File: src/rtl/eh2_lsu_amo_wbuf.sv
// In-order write buffer for committed AMO/SC results awaiting the DCCM write port,
// with younger-load hazard detection. Define LSU_AMO_WBUF_FWD_EN to forward instead of stall.
module eh2_lsu_amo_wbuf #(
  parameter int DEPTH       = 2,
  parameter int DCCM_ADDR_W = 16
) (
  input  logic                   clk,
  input  logic                   rst,
  input  logic                   amo_valid_dc4,
  input  logic                   amo_flush_dc4,
  input  logic                   amo_tid_dc4,
  input  logic [DCCM_ADDR_W-1:0] amo_addr_dc4,
  input  logic [31:0]            amo_data_dc4,
  output logic                   wr_req,
  output logic [DCCM_ADDR_W-1:0] wr_addr,
  output logic [31:0]            wr_data,
  output logic                   wr_tid,
  input  logic                   wr_ack,
  input  logic                   ld_chk_valid,
  input  logic [DCCM_ADDR_W-1:0] ld_chk_addr,
  output logic                   ld_hit_stall,
  output logic                   ld_fwd_valid,
  output logic [31:0]            ld_fwd_data,
  output logic                   wbuf_full,
  output logic                   wbuf_empty,
  output logic                   wbuf_ovf_err
);
  // state    | meaning
  // S_EMPTY  | no pending entries, wr_req low
  // S_ACTIVE | 1..DEPTH-1 entries pending
  // S_FULL   | DEPTH entries pending, new AMOs must be blocked
  localparam int PW = (DEPTH > 1) ? $clog2(DEPTH) : 1;
  localparam int CW = $clog2(DEPTH + 1);

  typedef enum logic [1:0] {S_EMPTY, S_ACTIVE, S_FULL} state_t;

  state_t                 state, state_nxt;
  logic [CW-1:0]          count;
  logic [PW-1:0]          rd_ptr, wr_ptr;
  logic [DEPTH-1:0]       valid_q;
  logic [DEPTH-1:0]       tid_q;
  logic [DCCM_ADDR_W-1:0] addr_q [DEPTH];
  logic [31:0]            data_q [DEPTH];
  logic                   push, pop, ovf_set, hit;
  logic                   unused_ld_lo;

  assign pop     = wr_req & wr_ack;
  assign push    = amo_valid_dc4 & ~amo_flush_dc4 & (~wbuf_full | pop);
  assign ovf_set = amo_valid_dc4 & ~amo_flush_dc4 & wbuf_full & ~pop;
  assign unused_ld_lo = ^ld_chk_addr[1:0];

  always_ff @(posedge clk or posedge rst) begin
    if (rst) begin
      state        <= S_EMPTY;
      count        <= '0;
      rd_ptr       <= '0;
      wr_ptr       <= '0;
      wbuf_ovf_err <= 1'b0;
    end else begin
      state <= state_nxt;
      count <= count + CW'(push) - CW'(pop);
      if (pop)     rd_ptr       <= rd_ptr + PW'(1);
      if (push)    wr_ptr       <= wr_ptr + PW'(1);
      if (ovf_set) wbuf_ovf_err <= 1'b1;
    end
  end

  // Pop clears before push sets so a full-buffer push+pop on the same slot stays valid.
  always_ff @(posedge clk or posedge rst) begin
    if (rst) begin
      valid_q <= '0;
      tid_q   <= '0;
      for (int i = 0; i < DEPTH; i++) begin
        addr_q[i] <= '0;
        data_q[i] <= '0;
      end
    end else begin
      if (pop) valid_q[rd_ptr] <= 1'b0;
      if (push) begin
        valid_q[wr_ptr] <= 1'b1;
        tid_q[wr_ptr]   <= amo_tid_dc4;
        addr_q[wr_ptr]  <= amo_addr_dc4;
        data_q[wr_ptr]  <= amo_data_dc4;
      end
    end
  end

  always_comb begin
    state_nxt = state;
    case (state)
      S_EMPTY:  if (push) state_nxt = S_ACTIVE;
      S_ACTIVE: begin
        if (push && !pop && count == CW'(DEPTH - 1)) state_nxt = S_FULL;
        else if (pop && !push && count == CW'(1))    state_nxt = S_EMPTY;
      end
      S_FULL:   if (pop && !push) state_nxt = S_ACTIVE;
      default:  state_nxt = S_EMPTY;
    endcase
  end

  always_comb begin
    wr_req     = (state != S_EMPTY);
    wbuf_full  = (state == S_FULL);
    wbuf_empty = (state == S_EMPTY);
    wr_addr    = addr_q[rd_ptr];
    wr_data    = data_q[rd_ptr];
    wr_tid     = tid_q[rd_ptr];
  end

  always_comb begin
    hit = 1'b0;
    for (int i = 0; i < DEPTH; i++)
      if (valid_q[i] && addr_q[i][DCCM_ADDR_W-1:2] == ld_chk_addr[DCCM_ADDR_W-1:2])
        hit = ld_chk_valid;
  end

`ifdef LSU_AMO_WBUF_FWD_EN
  // Walk oldest to youngest from the head so the last match is the youngest write.
  always_comb begin
    ld_fwd_data = '0;
    for (int k = 0; k < DEPTH; k++)
      if (valid_q[rd_ptr + PW'(k)] &&
          addr_q[rd_ptr + PW'(k)][DCCM_ADDR_W-1:2] == ld_chk_addr[DCCM_ADDR_W-1:2])
        ld_fwd_data = data_q[rd_ptr + PW'(k)];
    ld_fwd_valid = hit;
    ld_hit_stall = 1'b0;
  end
`else
  always_comb begin
    ld_fwd_data  = '0;
    ld_fwd_valid = 1'b0;
    ld_hit_stall = hit;
  end
`endif
endmodule

File: config.mk
export PLATFORM = ihp-sg13g2
export DESIGN_NAME = eh2_lsu_amo_wbuf
export DESIGN_NICKNAME = d
export VERILOG_FILES = /design/src/rtl/eh2_lsu_amo_wbuf.sv
export SDC_FILE = /design/constraint.sdc
export NUM_CORES = 1
export LEC_CHECK = 0
export BUFFER_PORTS_ARGS = -buffer_cell sg13g2_buf_2
export CAP_MARGIN = 20
export CORE_MARGIN = 17
export CORE_UTILIZATION = 50
export CTS_BUF_LIST = sg13g2_buf_4 sg13g2_buf_8 sg13g2_buf_16
export DETAILED_ROUTE_END_ITERATION = 7
export GPL_ROUTABILITY_DRIVEN = 0
export PLACE_DENSITY = 0.8
export SLEW_MARGIN = 20
export SYNTH_ARGS = -nofsm -noshare
export SYNTH_HDL_FRONTEND = slang
export SYNTH_SLANG_ARGS = --single-unit
File: constraint.sdc
create_clock -name clk -period 3.89 [get_ports clk]
set_input_delay 0.389 -clock clk [delete_from_list [all_inputs] [get_ports clk]]
set_output_delay 0.389 -clock clk [all_outputs]
set_load 0.01 [all_outputs]
# Word-level counts from Yosys, hierarchy flattened
# Cells that the tools add are included.
# totals
register_bits	107
latch_bits	0
ramBits	0
romBits	0
inputBits	71
output_inout_bits	87
word_cells	86
mem_count	0
# op_classes
addsub	4
n_mul	0
div	0
n_lt_le_gt_ge	7
n_eq_ne	8
shifts	0
muxes	28
bitwise	14
n_reduce_logical	14
# ops
op	count
32-bit two-way mux	4
64-bit bitwise mux	1
16-bit two-way mux	4
32-bit bitwise mux	1
32-bit demux with 1-bit select	1
14-bit == test	2
16-bit demux with 1-bit select	1
2-bit two-way mux	6
1-bit logical AND	9
1-bit two-way mux	6
2-bit one-hot mux with 3 select lines	1
1-bit AND	5
2-bit by 1-bit == test with 1-bit output, second input constant	2
2-bit greater-or-equal comparator, second input constant	2
1-bit by 2-bit < comparator with 1-bit output, second input constant	2
2-bit by 1-bit != test with 1-bit output, second input constant	2
1-bit NOT with 2-bit output	2
3-bit != test, second input constant	1
1-bit NOT	3
3-bit AND reduction	1
1-bit adder, second input constant	2
2-bit by 1-bit adder with 2-bit output	1
2-bit AND	1
2-bit bitwise mux	1
other kinds (11)	14

# Logic depth before layout (Yosys ltp)
# Gate-level depths: netlist of the first run.
# depth
word_depth	10
ltp_mapped	8
mapped_depth_nobuf	5

# Worst setup path before layout of the first run
# No wires, ideal clock.
# synth_timing
path_kind	in2out
startpoint	input port ld_chk_addr[10]
endpoint	output port ld_hit_stall
arrival_ns	0.873
slack_ns	2.628
stages	5
path_buffers	0
path_cell_list	xnor2_1 -> nand4_1 -> nor4_1 -> o21ai_1 -> inv_1
# synth_between
elab_chain_len	4
elab_cells_between_ends	6
cone_classes	eq/ne (2); mux (2); reduce/logical (2)
# synth_rtl
element	line	rtl
from (decl)	20	input logic [DCCM_ADDR_W-1:0] ld_chk_addr,
14-bit == test	113	if (valid_q[i] && addr_q[i][DCCM_ADDR_W-1:2] == ld_chk_addr[DCCM_ADDR_W-1:2])
1-bit logical AND	113	
1-bit two-way mux	113	
1-bit two-way mux *	113	
to (decl)	21	output logic ld_hit_stall,
# Mark *: on every way between the ends. The rest lies on a longest branch, timed or not.

# Worst setup path after layout of the first run
# layout_timing
startpoint	register rd_ptr
endpoint	output port wr_data[1]
# layout_between
elab_chain_len	4
# layout_rtl
element	line	rtl
from (decl)	39	logic [PW-1:0] rd_ptr, wr_ptr;
from (signal assigned)	62	if (pop) rd_ptr <= rd_ptr + PW'(1);
1-bit NOT with 2-bit output (not written as such)	106	wr_data = data_q[rd_ptr];
32-bit two-way mux (not written as such) (3 in series)	106	
to (decl)	16	output logic [31:0] wr_data,
# Every way passes these cells. The select of a mux whose other input is x is not followed.

==> results of run 1 <==
## state kept, by name, indices dropped and copies added (netlist names)
name,flops
data_q,64
valid_q,2
count,2
rd_ptr,1
wr_ptr,1
tid_q,2
state,2
wbuf_ovf_err,1
addr_q,32
## logic make-up (layout without fill, tap and decap cells)
logic type | after synthesis | count (layout) | synth area share
and+or+nand+nor | 31 | 31 | 0.03028
buffers and inverters | 62 | 188 | 0.09084
other | 1 | 33 | 0.0007431
muxes | 147 | 147 | 0.2805
DFF | 107 | 107 | 0.5367
xor gates and xnor gates | 33 | 33 | 0.04904
AOI/OAI and AO/OA | 12 | 12 | 0.01189
## power groups by stage
stage | Sequential, W | Clock (W) | Combinational, W
5_1_grt | 0.00252 | 0.000981 | 0.00151
3_3_place_gp | 0.00245 | 0 | 0.00139
3_5_place_dp | 0.00248 | 0 | 0.00140
4_1_cts | 0.00247 | 0.000944 | 0.00142
2_1_floorplan | 0.00240 | 0 | 0.00105
6_report | 0.00246 | 0.000924 | 0.00139
## placed cells by master, fill, tap and decap left out
master             n
sg13g2_a21oi_1     1
sg13g2_a221oi_1    1
sg13g2_a22oi_1     1
sg13g2_and2_1      1
sg13g2_buf_1      36
sg13g2_buf_16     16
sg13g2_buf_2     123
sg13g2_buf_8       1
sg13g2_dfrbpq_1  107
sg13g2_inv_1      12
sg13g2_mux2_1    107
sg13g2_mux2_2     40
sg13g2_nand2_1     5
sg13g2_nand2b_1    3
sg13g2_nand2b_2    1
sg13g2_nand3_1     3
sg13g2_nand3b_1    1
sg13g2_nand4_1     6
sg13g2_nor2_1      3
sg13g2_nor2b_1     3
sg13g2_nor3_1      1
sg13g2_nor4_1      2
sg13g2_o21ai_1     9
sg13g2_or2_1       1
sg13g2_or4_1       1
sg13g2_tielo      33
sg13g2_xnor2_1    32
sg13g2_xor2_1      1
## Yosys cell counts, drive strengths merged (2+ instances only)
master | instances | area, um2
buf | 55 | 849.1
dfrbpq | 107 | 5242
inv | 7 | 38.10
mux2 | 147 | 2740
nand2 | 5 | 36.29
nand2b | 4 | 41.73
nand3 | 3 | 27.22
nand4 | 6 | 65.32
nor2 | 3 | 21.77
nor2b | 3 | 27.22
nor4 | 2 | 21.77
o21ai | 9 | 81.65
xnor2 | 32 | 464.5
## worst max-delay path by stage
stage	startpoint	end	slack [ns]	depth (start not counted)
global route	rd_ptr$_DFFE_PP0P_	wr_data[5]	1.68	5
CTS	rd_ptr$_DFFE_PP0P_	wr_data[8]	1.79	5
global placement	amo_valid_dc4	data_q[6]$_DFFE_PP0P_	1.74	9
finish	rd_ptr$_DFFE_PP0P_	wr_data[1]	1.83	5
floorplan	rst	addr_q[0]$_DFFE_PP0P_	1.45	1
detailed placement	amo_valid_dc4	data_q[19]$_DFFE_PP0P_	1.70	9
## routing by layer
layer,track usage,routed length [um],up-vias
Metal3,0.1222,7537,26
Metal5,0,0,-
Metal1,-,-,1705
Metal4,0,178,0
Metal2,0.1990,9448,1438
## critical path, cell delays in order (launching register included)
cell and delay [ns]:
sg13g2_dfrbpq_1 0.29, sg13g2_buf_1 0.22, sg13g2_buf_1 0.27, sg13g2_buf_1 0.29, sg13g2_mux2_1 0.22, sg13g2_buf_2 0.09
## cell type report
type / instances / area (um2) / share of cell area
timing repair buffer: 159 / 1377 / 0.1218
clock buffer: 17 / 749.3 / 0.06629
multi-input combinational: 223 / 3631 / 0.3212
tie: 33 / 239.5 / 0.02119
inverter: 7 / 38.10 / 0.003371
sequential: 107 / 5242 / 0.4637
clock inverter: 5 / 27.22 / 0.002408
## stage by stage
step | cell area, um2 | worst slack [ns]
final | 11300 | 1.826
after global routing | 11300 | 1.685
after CTS | 11300 | 1.787
after detailed placement | 10530 | 1.695
after global placement | 10530 | 1.741
after floorplan | 9999 | 1.455
==> run_summary.xml, run 1 <==
<?xml version="1.0" encoding="UTF-8"?>
<metrics>
  <group name="cts">
    <metric name="cts.clk_slew.worst_paths" unit="ns">0.03</metric>
    <metric name="postCtsHoldBufs" unit="">0</metric>
    <metric name="clkSinkCount" unit="">107</metric>
    <metric name="cts-buffers-inserted" unit="">17</metric>
    <metric name="ctsRootBufferMaster" unit="">sg13g2_buf_8</metric>
    <metric name="cts_resized" unit="">0</metric>
    <metric name="cts_tree" unit="">built</metric>
    <metric name="ctsHtreeMaxLevel" unit="">4</metric>
    <metric name="worst_skew_pair_latency" unit="ns">0.29</metric>
    <metric name="cts.repair_timing.setup_buffer_count" unit="">0</metric>
    <metric name="cts_buffer_depth" unit="">2</metric>
  </group>
  <group name="routing">
    <metric name="dr_total_vias" unit="">3169</metric>
    <metric name="firstDrtPassIters" unit="">4</metric>
    <metric name="wl_per_cell" unit="um">31.15</metric>
    <metric name="route.detailed.drc" unit="">0</metric>
    <metric name="drt-total-wl" unit="mm">17.16</metric>
    <metric name="drt-vias-per-instance" unit="">5.751</metric>
    <metric name="final_antenna_violating_net_count" unit="">0</metric>
    <metric name="dr.first_iter.drc_count" unit="">131</metric>
  </group>
  <group name="power_and_ir_drop">
    <metric name="report.power.total" unit="W">0.004781</metric>
    <metric name="internal-power" unit="W">0.003722</metric>
    <metric name="netSwitchingFraction" unit="">0.2215</metric>
    <metric name="power.share.sequential" unit="">0.515</metric>
    <metric name="ir_drop" unit="uV">3906</metric>
    <metric name="p_sw" unit="W">0.001059</metric>
    <metric name="power.density" unit="nW/um2">423.0</metric>
    <metric name="clock_power_share" unit="">0.193</metric>
    <metric name="power_leakage" unit="nW">569.5</metric>
    <metric name="power.combinational.fraction" unit="">0.291</metric>
  </group>
  <group name="timing">
    <metric name="finalWorstPathRequiredPeriod" unit="ns">2.064</metric>
    <metric name="rsz_0062_raised_after_global_routing" unit="">false</metric>
    <metric name="drv_fanout" unit="">1</metric>
    <metric name="max_slew_margin" unit="">0.8757</metric>
    <metric name="timing.final.hold_violations" unit="">0</metric>
    <metric name="whs" unit="ns">0.2910</metric>
    <metric name="setup_total_negative_slack" unit="ns">0</metric>
    <metric name="worst-slew-pin-transition" unit="ns">0.3117</metric>
    <metric name="finalSetupViolations" unit="">0</metric>
    <metric name="skew" unit="ns">0.003863</metric>
    <metric name="drv_slew" unit="">0</metric>
    <metric name="fmax" unit="GHz">0.4846</metric>
    <metric name="layout_worst_path_cycle_share" unit="">0.5305</metric>
  </group>
  <group name="worst_hold_path">
    <metric name="min_delay_path_depth" unit="">1</metric>
    <metric name="worstHoldStart" unit="">count[1]$_DFF_PP0_</metric>
    <metric name="holdCritPathClass" unit="">flip-flop to flip-flop</metric>
    <metric name="hold-path-endpoint" unit="">count[1]$_DFF_PP0_</metric>
  </group>
  <group name="run">
    <metric name="maxCapViolations" unit="">0</metric>
  </group>
  <group name="placed_design">
    <metric name="dp_cells" unit="">529</metric>
    <metric name="dp_hpwl" unit="mm">13.76</metric>
    <metric name="io_buffers" unit="">122</metric>
  </group>
  <group name="yosys">
    <metric name="ys_dominant_reg_cell" unit="">sg13g2_dfrbpq_1</metric>
    <metric name="synth.cell_area" unit="um2">9767</metric>
    <metric name="synthesis.instances" unit="">393</metric>
    <metric name="part_of_the_yosys_area_used_for_sequential_elements" unit="">0.5367</metric>
    <metric name="ys_types" unit="">28</metric>
    <metric name="post_synth.cell_area_avg" unit="um2">24.85</metric>
    <metric name="ys_warn_count" unit="">1</metric>
    <metric name="synth.ff_latch_count" unit="">107</metric>
  </group>
  <group name="status">
    <metric name="violations_in_the_final_reports" unit="">max-fanout violations</metric>
    <metric name="status" unit="">finished, violations left</metric>
  </group>
  <group name="floorplan">
    <metric name="die_h" unit="um">173.8</metric>
    <metric name="initial_util" unit="">0.5156</metric>
    <metric name="floorplan.tapcells" unit="">0</metric>
    <metric name="std_cell_rows" unit="">36</metric>
    <metric name="core_area" unit="um2">18940</metric>
    <metric name="design.die.area" unit="um2">30190</metric>
    <metric name="floorplan.die.width" unit="um">173.8</metric>
    <metric name="pin_count" unit="">158</metric>
  </group>
  <group name="finish">
    <metric name="instances_no_fill" unit="">551</metric>
    <metric name="area_growth" unit="%">15.73</metric>
    <metric name="nFillCells" unit="">926</metric>
    <metric name="numnets_final" unit="">619</metric>
    <metric name="n_antenna_cell" unit="">0</metric>
    <metric name="finish.utilization" unit="">0.5967</metric>
    <metric name="drive_gt1_frac" unit="">0.3285</metric>
  </group>
  <group name="setup_path">
    <metric name="rr_worst_depth" unit="">8</metric>
    <metric name="critPathCaptureType" unit="">output port</metric>
    <metric name="timing.critical_path.arrival" unit="ns">1.67</metric>
    <metric name="reg2reg_slack" unit="ns">1.98</metric>
    <metric name="start_kind" unit="">flip-flop</metric>
    <metric name="cp_max_fo" unit="">8</metric>
    <metric name="r2r_start" unit="">state[0]$_DFFE_PP0P_</metric>
    <metric name="rr_endpoint" unit="">data_q[6]$_DFFE_PP0P_</metric>
    <metric name="crit_required" unit="ns">3.50</metric>
    <metric name="worstSetupPathType" unit="">flip-flop to output port</metric>
  </group>
  <group name="grt">
    <metric name="antenna_found_initial" unit="">0</metric>
    <metric name="global_route_wire_length_before_repair" unit="mm">26.32</metric>
    <metric name="grt_start_max_net_pins" unit="">17</metric>
    <metric name="globalRoute.totalOverflow" unit="">0</metric>
    <metric name="grt.total_usage" unit="">0.07798</metric>
    <metric name="grt_pass1_vias" unit="">3619</metric>
  </group>
</metrics>
Note: power is estimated with default switching activity, not from simulation.
==> run 2, diff against run 1 <==
==> constraint.sdc (replaced) <==
create_clock -name clk -period 2.1 [get_ports clk]
set_input_delay 0.21 -clock clk [delete_from_list [all_inputs] [get_ports clk]]
set_output_delay 0.21 -clock clk [all_outputs]
set_load 0.01 [all_outputs]
==> run 2 against run 1 <==
Against the previous run: the flow still finishes with violations (max-fanout violations); die area is the same; count of clock-buffer cells in the layout is the same; cell area grew 0.42%; worst setup slack lost 1.2 ns; register-to-register slack lost 1.4 ns; sequential share of layout area shrank 0.19 points; critical path type is now flip-flop to flip-flop; critical endpoint is now tid_q[1]$_DFFE_PP0P_.
==> run_summary.xml, run 2 (synthesis results as in run 1) <==
<?xml version="1.0" encoding="UTF-8"?>
<metrics>
  <group name="finish">
    <metric name="seqCellArea" unit="um2">5242</metric>
    <metric name="largest-register" unit="">data_q</metric>
    <metric name="final_cell_mix" unit="">sg13g2_buf_2, sg13g2_mux2_1, sg13g2_dfrbpq_1, sg13g2_mux2_2, sg13g2_tielo</metric>
    <metric name="numnets_final" unit="">623</metric>
    <metric name="nFillCells" unit="">938</metric>
    <metric name="largest_registers" unit="">data_q (64), addr_q (32)</metric>
    <metric name="drive_gt1_frac" unit="">0.3441</metric>
    <metric name="layout.cells.most_common" unit="">sg13g2_buf_2</metric>
    <metric name="n_antenna_cell" unit="">0</metric>
    <metric name="multi_input_comb_area" unit="um2">3631</metric>
    <metric name="area_growth" unit="%">16.22</metric>
    <metric name="largest_register_ff_count" unit="">64</metric>
  </group>
  <group name="cts">
    <metric name="clkSinkCount" unit="">107</metric>
    <metric name="cts.clk_slew.worst_paths" unit="ns">0.03</metric>
    <metric name="cts_buffer_depth" unit="">2</metric>
    <metric name="cts.repair_timing.setup_buffer_count" unit="">0</metric>
    <metric name="cts-buffers-inserted" unit="">17</metric>
    <metric name="postCtsHoldBufs" unit="">0</metric>
    <metric name="cts_resized" unit="">0</metric>
    <metric name="cts_tree" unit="">built</metric>
    <metric name="worst_skew_pair_latency" unit="ns">0.29</metric>
    <metric name="ctsRootBufferMaster" unit="">sg13g2_buf_8</metric>
    <metric name="ctsHtreeMaxLevel" unit="">4</metric>
  </group>
  <group name="timing">
    <metric name="skew" unit="ns">0.003198</metric>
    <metric name="finalWorstPathRequiredPeriod" unit="ns">1.498</metric>
    <metric name="fmax" unit="GHz">0.6675</metric>
    <metric name="worst-slew-pin-transition" unit="ns">0.2844</metric>
    <metric name="rsz_0062_raised_after_global_routing" unit="">false</metric>
    <metric name="layout_worst_path_cycle_share" unit="">0.7134</metric>
    <metric name="whs" unit="ns">0.1171</metric>
    <metric name="setup_total_negative_slack" unit="ns">0</metric>
    <metric name="timing.final.ws_setup" unit="ns">0.6019</metric>
    <metric name="finalSetupViolations" unit="">0</metric>
    <metric name="drv_fanout" unit="">1</metric>
    <metric name="max_slew_margin" unit="">0.8866</metric>
    <metric name="timing.final.hold_violations" unit="">0</metric>
    <metric name="drv_slew" unit="">0</metric>
  </group>
  <group name="setup_path">
    <metric name="worstSetupPathType" unit="">flip-flop to flip-flop</metric>
    <metric name="crit_required" unit="ns">2.27</metric>
    <metric name="critPathCaptureType" unit="">flip-flop</metric>
    <metric name="timing.critical_path.arrival" unit="ns">1.67</metric>
    <metric name="start_kind" unit="">flip-flop</metric>
    <metric name="cp_max_fo" unit="">8</metric>
    <metric name="reg2reg_slack" unit="ns">0.60</metric>
  </group>
  <group name="placed_design">
    <metric name="post_place_setup_slack" unit="ns">0.4055</metric>
    <metric name="io_buffers" unit="">122</metric>
    <metric name="dp_hpwl" unit="mm">14.54</metric>
  </group>
  <group name="floorplan">
    <metric name="die_h" unit="um">173.8</metric>
    <metric name="initial_util" unit="">0.5156</metric>
    <metric name="floorplan.die.width" unit="um">173.8</metric>
    <metric name="core_area" unit="um2">18940</metric>
    <metric name="std_cell_rows" unit="">36</metric>
    <metric name="floorplan.tapcells" unit="">0</metric>
    <metric name="pin_count" unit="">158</metric>
    <metric name="design.die.area" unit="um2">30190</metric>
  </group>
  <group name="routing">
    <metric name="drt-total-wl" unit="mm">17.99</metric>
    <metric name="dr.first_iter.drc_count" unit="">104</metric>
    <metric name="final_antenna_violating_net_count" unit="">0</metric>
    <metric name="firstDrtPassIters" unit="">4</metric>
    <metric name="dr_total_vias" unit="">3158</metric>
    <metric name="drt-vias-per-instance" unit="">5.690</metric>
    <metric name="wl_per_cell" unit="um">32.41</metric>
    <metric name="route.detailed.drc" unit="">0</metric>
  </group>
  <group name="grt">
    <metric name="use_metal4" unit="">0</metric>
    <metric name="grt_start_max_net_pins" unit="">17</metric>
    <metric name="grt_pass1_vias" unit="">3695</metric>
    <metric name="groute.layer.metal3.usage" unit="">0.1229</metric>
    <metric name="top_usage_layer" unit="">Metal2</metric>
    <metric name="global_route_wire_length_before_repair" unit="mm">27.34</metric>
    <metric name="groute.layer.metal2.usage" unit="">0.2108</metric>
    <metric name="antenna_found_initial" unit="">0</metric>
    <metric name="grt.total_usage" unit="">0.08074</metric>
    <metric name="globalRoute.totalOverflow" unit="">0</metric>
  </group>
  <group name="status">
    <metric name="violations_in_the_final_reports" unit="">max-fanout violations</metric>
    <metric name="status" unit="">finished, violations left</metric>
  </group>
  <group name="power_and_ir_drop">
    <metric name="ir_drop" unit="uV">6400</metric>
    <metric name="power.density" unit="nW/um2">785.6</metric>
    <metric name="power_leakage" unit="nW">563.1</metric>
  </group>
  <group name="worst_hold_path">
    <metric name="holdCritPathClass" unit="">primary input to flip-flop</metric>
  </group>
  <group name="run">
    <metric name="maxCapViolations" unit="">0</metric>
  </group>
</metrics>
run 2: cell types whose count changed in the layout (fill, tap and decap cells not counted), sizes merged:
cell  change
buf       +4
run 2: final timing paths:
check,depth (start not counted),startpoint,end
setup reg to reg,7,state[0]$_DFFE_PP0P_,tid_q[1]$_DFFE_PP0P_
hold / removal,2,amo_addr_dc4[1],addr_q[17]$_DFFE_PP0P_
min in group asynchronous,2,rst,data_q[26]$_DFFE_PP0P_
hold reg to reg,1,wr_ptr$_DFFE_PP0P_,wr_ptr$_DFFE_PP0P_
setup / recovery,7,state[0]$_DFFE_PP0P_,tid_q[1]$_DFFE_PP0P_
max in group asynchronous,4,rst,data_q[50]$_DFFE_PP0P_
run 2: per-stage QoR:
step                cells  cell area [um2]    util  power [W]
floorplan             425            10000       -   0.006378
global placement      533            10570  0.5582   0.007142
detailed placement    533            10570  0.5582   0.007247
CTS                   555            11350  0.5992   0.009007
global route          555            11350  0.5992   0.009335
finish                555            11350  0.5992   0.008918
run 2: layer usage:
metal	vias up	wire, um
Metal3	10	7536
Metal4	0	40
Metal2	1444	10410
Metal1	1704	-
Metal5	-	0
run 2: layout make-up:
class	instances	share of cell area
repair buffers	163	0.1253
tie cells	33	0.02110
flip-flops and latches	107	0.4618
clock inverters	5	0.002398
inverters	7	0.003517
multi-input cells	223	0.3199
clock buffers	17	0.06602
run 2: critical path: stages, from the launching register on:
cell             delay, ns
sg13g2_dfrbpq_1       0.23
sg13g2_nand2b_2       0.16
sg13g2_o21ai_1        0.18
sg13g2_inv_1          0.06
sg13g2_nand2_1        0.14
sg13g2_buf_2          0.19
sg13g2_buf_1          0.20
sg13g2_mux2_1         0.21
run 2: report_power, final:
| group | switching [W] | internal (W) |
|---|---|---|
| clock | 0.000582 | 0.00115 |
| sequential | 0.000435 | 0.00414 |
| combinational | 0.000995 | 0.00162 |
==> run 3, diff against run 2 <==
==> constraint.sdc (replaced) <==
create_clock -name clk -period 1.4 [get_ports clk]
set_input_delay 0.14 -clock clk [delete_from_list [all_inputs] [get_ports clk]]
set_output_delay 0.14 -clock clk [all_outputs]
set_load 0.01 [all_outputs]
==> run 3 against run 2 <==
Against the previous run: the run still ends with max-fanout violations unresolved; total power is 51% higher; combinational power up 54%; global-route usage down 0.15 points; critical path depth down 1; cell area grew 2.1%; via count grew 3.0%; sequential power rose by 50%; highest routed layer is now Metal5; final cell count grew 2.2%; count of clock-buffer cells in the layout unchanged; critical path type is now flip-flop to output port; non-clock buffer count grew 12; critical endpoint is now ld_hit_stall; worst setup slack worse by 0.55 ns.
==> run_summary.xml, run 3 (synthesis results as in run 1) <==
<?xml version="1.0" encoding="UTF-8"?>
<metrics>
  <group name="timing">
    <metric name="setup_total_negative_slack" unit="ns">0</metric>
    <metric name="timing.final.ws_setup" unit="ns">0.05174</metric>
    <metric name="fmax" unit="GHz">0.7417</metric>
    <metric name="finalWorstPathRequiredPeriod" unit="ns">1.348</metric>
    <metric name="finalSetupViolations" unit="">0</metric>
    <metric name="timing.final.hold_violations" unit="">0</metric>
    <metric name="max_slew_margin" unit="">0.9043</metric>
    <metric name="skew" unit="ns">0.001846</metric>
    <metric name="worst-slew-pin-transition" unit="ns">0.2401</metric>
    <metric name="drv_slew" unit="">0</metric>
    <metric name="whs" unit="ns">0.04498</metric>
    <metric name="drv_fanout" unit="">1</metric>
    <metric name="layout_worst_path_cycle_share" unit="">0.9630</metric>
    <metric name="rsz_0062_raised_after_global_routing" unit="">true</metric>
  </group>
  <group name="routing">
    <metric name="final_antenna_violating_net_count" unit="">0</metric>
    <metric name="route.detailed.drc" unit="">0</metric>
    <metric name="drt-total-wl" unit="mm">17.52</metric>
    <metric name="dr_total_vias" unit="">3254</metric>
    <metric name="dr.first_iter.drc_count" unit="">101</metric>
    <metric name="wl_per_cell" unit="um">30.89</metric>
    <metric name="drt-vias-per-instance" unit="">5.739</metric>
    <metric name="firstDrtPassIters" unit="">4</metric>
  </group>
  <group name="floorplan">
    <metric name="design.die.area" unit="um2">30190</metric>
    <metric name="std_cell_rows" unit="">36</metric>
    <metric name="pin_count" unit="">158</metric>
    <metric name="initial_util" unit="">0.5156</metric>
    <metric name="core_area" unit="um2">18940</metric>
    <metric name="floorplan.tapcells" unit="">0</metric>
    <metric name="die_h" unit="um">173.8</metric>
    <metric name="floorplan.die.width" unit="um">173.8</metric>
  </group>
  <group name="grt">
    <metric name="grt_pass1_vias" unit="">3720</metric>
    <metric name="grt.total_usage" unit="">0.07921</metric>
    <metric name="globalRoute.totalOverflow" unit="">0</metric>
    <metric name="antenna_found_initial" unit="">0</metric>
    <metric name="global_route_wire_length_before_repair" unit="mm">26.88</metric>
    <metric name="grt_start_max_net_pins" unit="">17</metric>
  </group>
  <group name="finish">
    <metric name="nFillCells" unit="">894</metric>
    <metric name="multi_input_comb_area" unit="um2">3656</metric>
    <metric name="largest-register" unit="">data_q</metric>
    <metric name="finish.utilization" unit="">0.6117</metric>
    <metric name="numnets_final" unit="">635</metric>
    <metric name="seqCellArea" unit="um2">5247</metric>
    <metric name="final_cell_mix" unit="">sg13g2_buf_2, sg13g2_mux2_1, sg13g2_dfrbpq_1, sg13g2_mux2_2</metric>
    <metric name="layout.cells.most_common" unit="">sg13g2_buf_2</metric>
    <metric name="n_antenna_cell" unit="">0</metric>
    <metric name="instances_no_fill" unit="">567</metric>
    <metric name="area_growth" unit="%">18.63</metric>
    <metric name="largest_register_ff_count" unit="">64</metric>
    <metric name="largest_registers" unit="">data_q (64), addr_q (32)</metric>
    <metric name="drive_gt1_frac" unit="">0.3651</metric>
  </group>
  <group name="cts">
    <metric name="clkSinkCount" unit="">107</metric>
    <metric name="cts_tree" unit="">built</metric>
    <metric name="postCtsHoldBufs" unit="">0</metric>
    <metric name="ctsRootBufferMaster" unit="">sg13g2_buf_8</metric>
    <metric name="worst_skew_pair_latency" unit="ns">0.29</metric>
    <metric name="cts.clk_slew.worst_paths" unit="ns">0.03</metric>
    <metric name="ctsHtreeMaxLevel" unit="">4</metric>
    <metric name="cts_buffer_depth" unit="">2</metric>
    <metric name="cts-buffers-inserted" unit="">17</metric>
  </group>
  <group name="status">
    <metric name="violations_in_the_final_reports" unit="">max-fanout violations</metric>
    <metric name="status" unit="">finished, violations left</metric>
  </group>
  <group name="placed_design">
    <metric name="dp_cells" unit="">544</metric>
    <metric name="post_place_setup_slack" unit="ns">0.07474</metric>
    <metric name="io_buffers" unit="">122</metric>
    <metric name="dp_hpwl" unit="mm">13.98</metric>
  </group>
  <group name="setup_path">
    <metric name="path_cells" unit="">xnor2_1 &gt; nand4_1 &gt; nor4_2 &gt; o21ai_1 &gt; inv_1 &gt; buf_2</metric>
    <metric name="r2r_start" unit="">state[0]$_DFFE_PP0P_</metric>
    <metric name="critical_path.n_buffers_inverters" unit="">2</metric>
    <metric name="rr_endpoint" unit="">data_q[40]$_DFFE_PP0P_</metric>
    <metric name="start_kind" unit="">flip-flop</metric>
    <metric name="critical-path-top-delay-family" unit="">simple AND/OR/NAND/NOR gates</metric>
    <metric name="crit_path_max_incr_delay" unit="ns">0.20</metric>
    <metric name="cp_max_fo" unit="">3</metric>
    <metric name="reg2reg_slack" unit="ns">0.11</metric>
    <metric name="timing.critical_path.arrival" unit="ns">1.21</metric>
    <metric name="worstSetupPathType" unit="">flip-flop to output port</metric>
    <metric name="critPathCaptureType" unit="">output port</metric>
    <metric name="crit_path_top_delay_cell" unit="">sg13g2_dfrbpq_1</metric>
    <metric name="rr_worst_depth" unit="">6</metric>
    <metric name="crit_required" unit="ns">1.26</metric>
  </group>
  <group name="worst_hold_path">
    <metric name="worstHoldStart" unit="">amo_data_dc4[2]</metric>
    <metric name="hold-path-endpoint" unit="">data_q[2]$_DFFE_PP0P_</metric>
    <metric name="holdCritPathClass" unit="">primary input to flip-flop</metric>
    <metric name="min_delay_path_depth" unit="">2</metric>
  </group>
  <group name="power_and_ir_drop">
    <metric name="power_leakage" unit="nW">557.2</metric>
    <metric name="ir_drop" unit="uV">7903</metric>
    <metric name="power.density" unit="nW/um2">1162</metric>
  </group>
  <group name="run">
    <metric name="maxCapViolations" unit="">0</metric>
  </group>
</metrics>
-- run 3: cell types whose count changed in the layout (fill, tap and decap cells not counted), sizes merged --
cell | before | now
buf | 180 | 192
-- run 3: how the worst max path moves through the flow --
stage | start | slack (ns) | endpoint | depth (start not counted)
finish | addr_q[13]$_DFFE_PP0P_ | 0.05 | ld_hit_stall | 6
global route | addr_q[2]$_DFFE_PP0P_ | -0.07 | ld_hit_stall | 6
detailed placement | state[0]$_DFFE_PP0P_ | 0.07 | data_q[50]$_DFFE_PP0P_ | 6
floorplan | rst | 0.12 | addr_q[0]$_DFFE_PP0P_ | 1
CTS | rd_ptr$_DFFE_PP0P_ | 0.03 | wr_addr[2] | 4
global placement | state[0]$_DFFE_PP0P_ | 0.11 | data_q[12]$_DFFE_PP0P_ | 6
-- run 3: per-layer routing --
metal,up-vias,track usage,part of all wire,wire length (um)
Metal5,-,0,0.0013,23
Metal4,6,0,0.0045,78
Metal3,26,0.1253,0.44,7681
Metal2,1482,0.2007,0.56,9732
Metal1,1740,-,-,-
-- run 3: report_power, final --
part / internal (W) / switching, W / total, W
registers: 0.00621 / 0.000632 / 0.00684
clock network: 0.00172 / 0.000865 / 0.00259
logic: 0.00252 / 0.00151 / 0.00403
total: 0.0105 / 0.00301 / 0.0135
-- run 3: layout make-up --
| type | count | area share |
|---|---|---|
| sequential | 107 | 0.4529 |
| multi-input combinational | 223 | 0.3155 |
| timing repair buffer | 175 | 0.1405 |
| clock buffer | 17 | 0.06467 |
| tie | 33 | 0.02067 |
| inverter | 7 | 0.003445 |
| clock inverter | 5 | 0.002349 |
-- run 3: repair_timing --
action / 4_1_cts / 5_1_grt
pin swaps: 0 / 6
setup endpoints to repair: 1 / 68
setup buffers: 0 / 1
endpoints found under the hold margin: 0 / 0
resized for setup: 1 / 7
-- run 3: metrics by stage --
step	power, W	cell area, um2
after floorplan	0.009567	10000
after detailed placement	0.01093	10760
after global routing	0.01409	11590
after CTS	0.01355	11550
after global placement	0.01080	10760
final	0.01346	11590
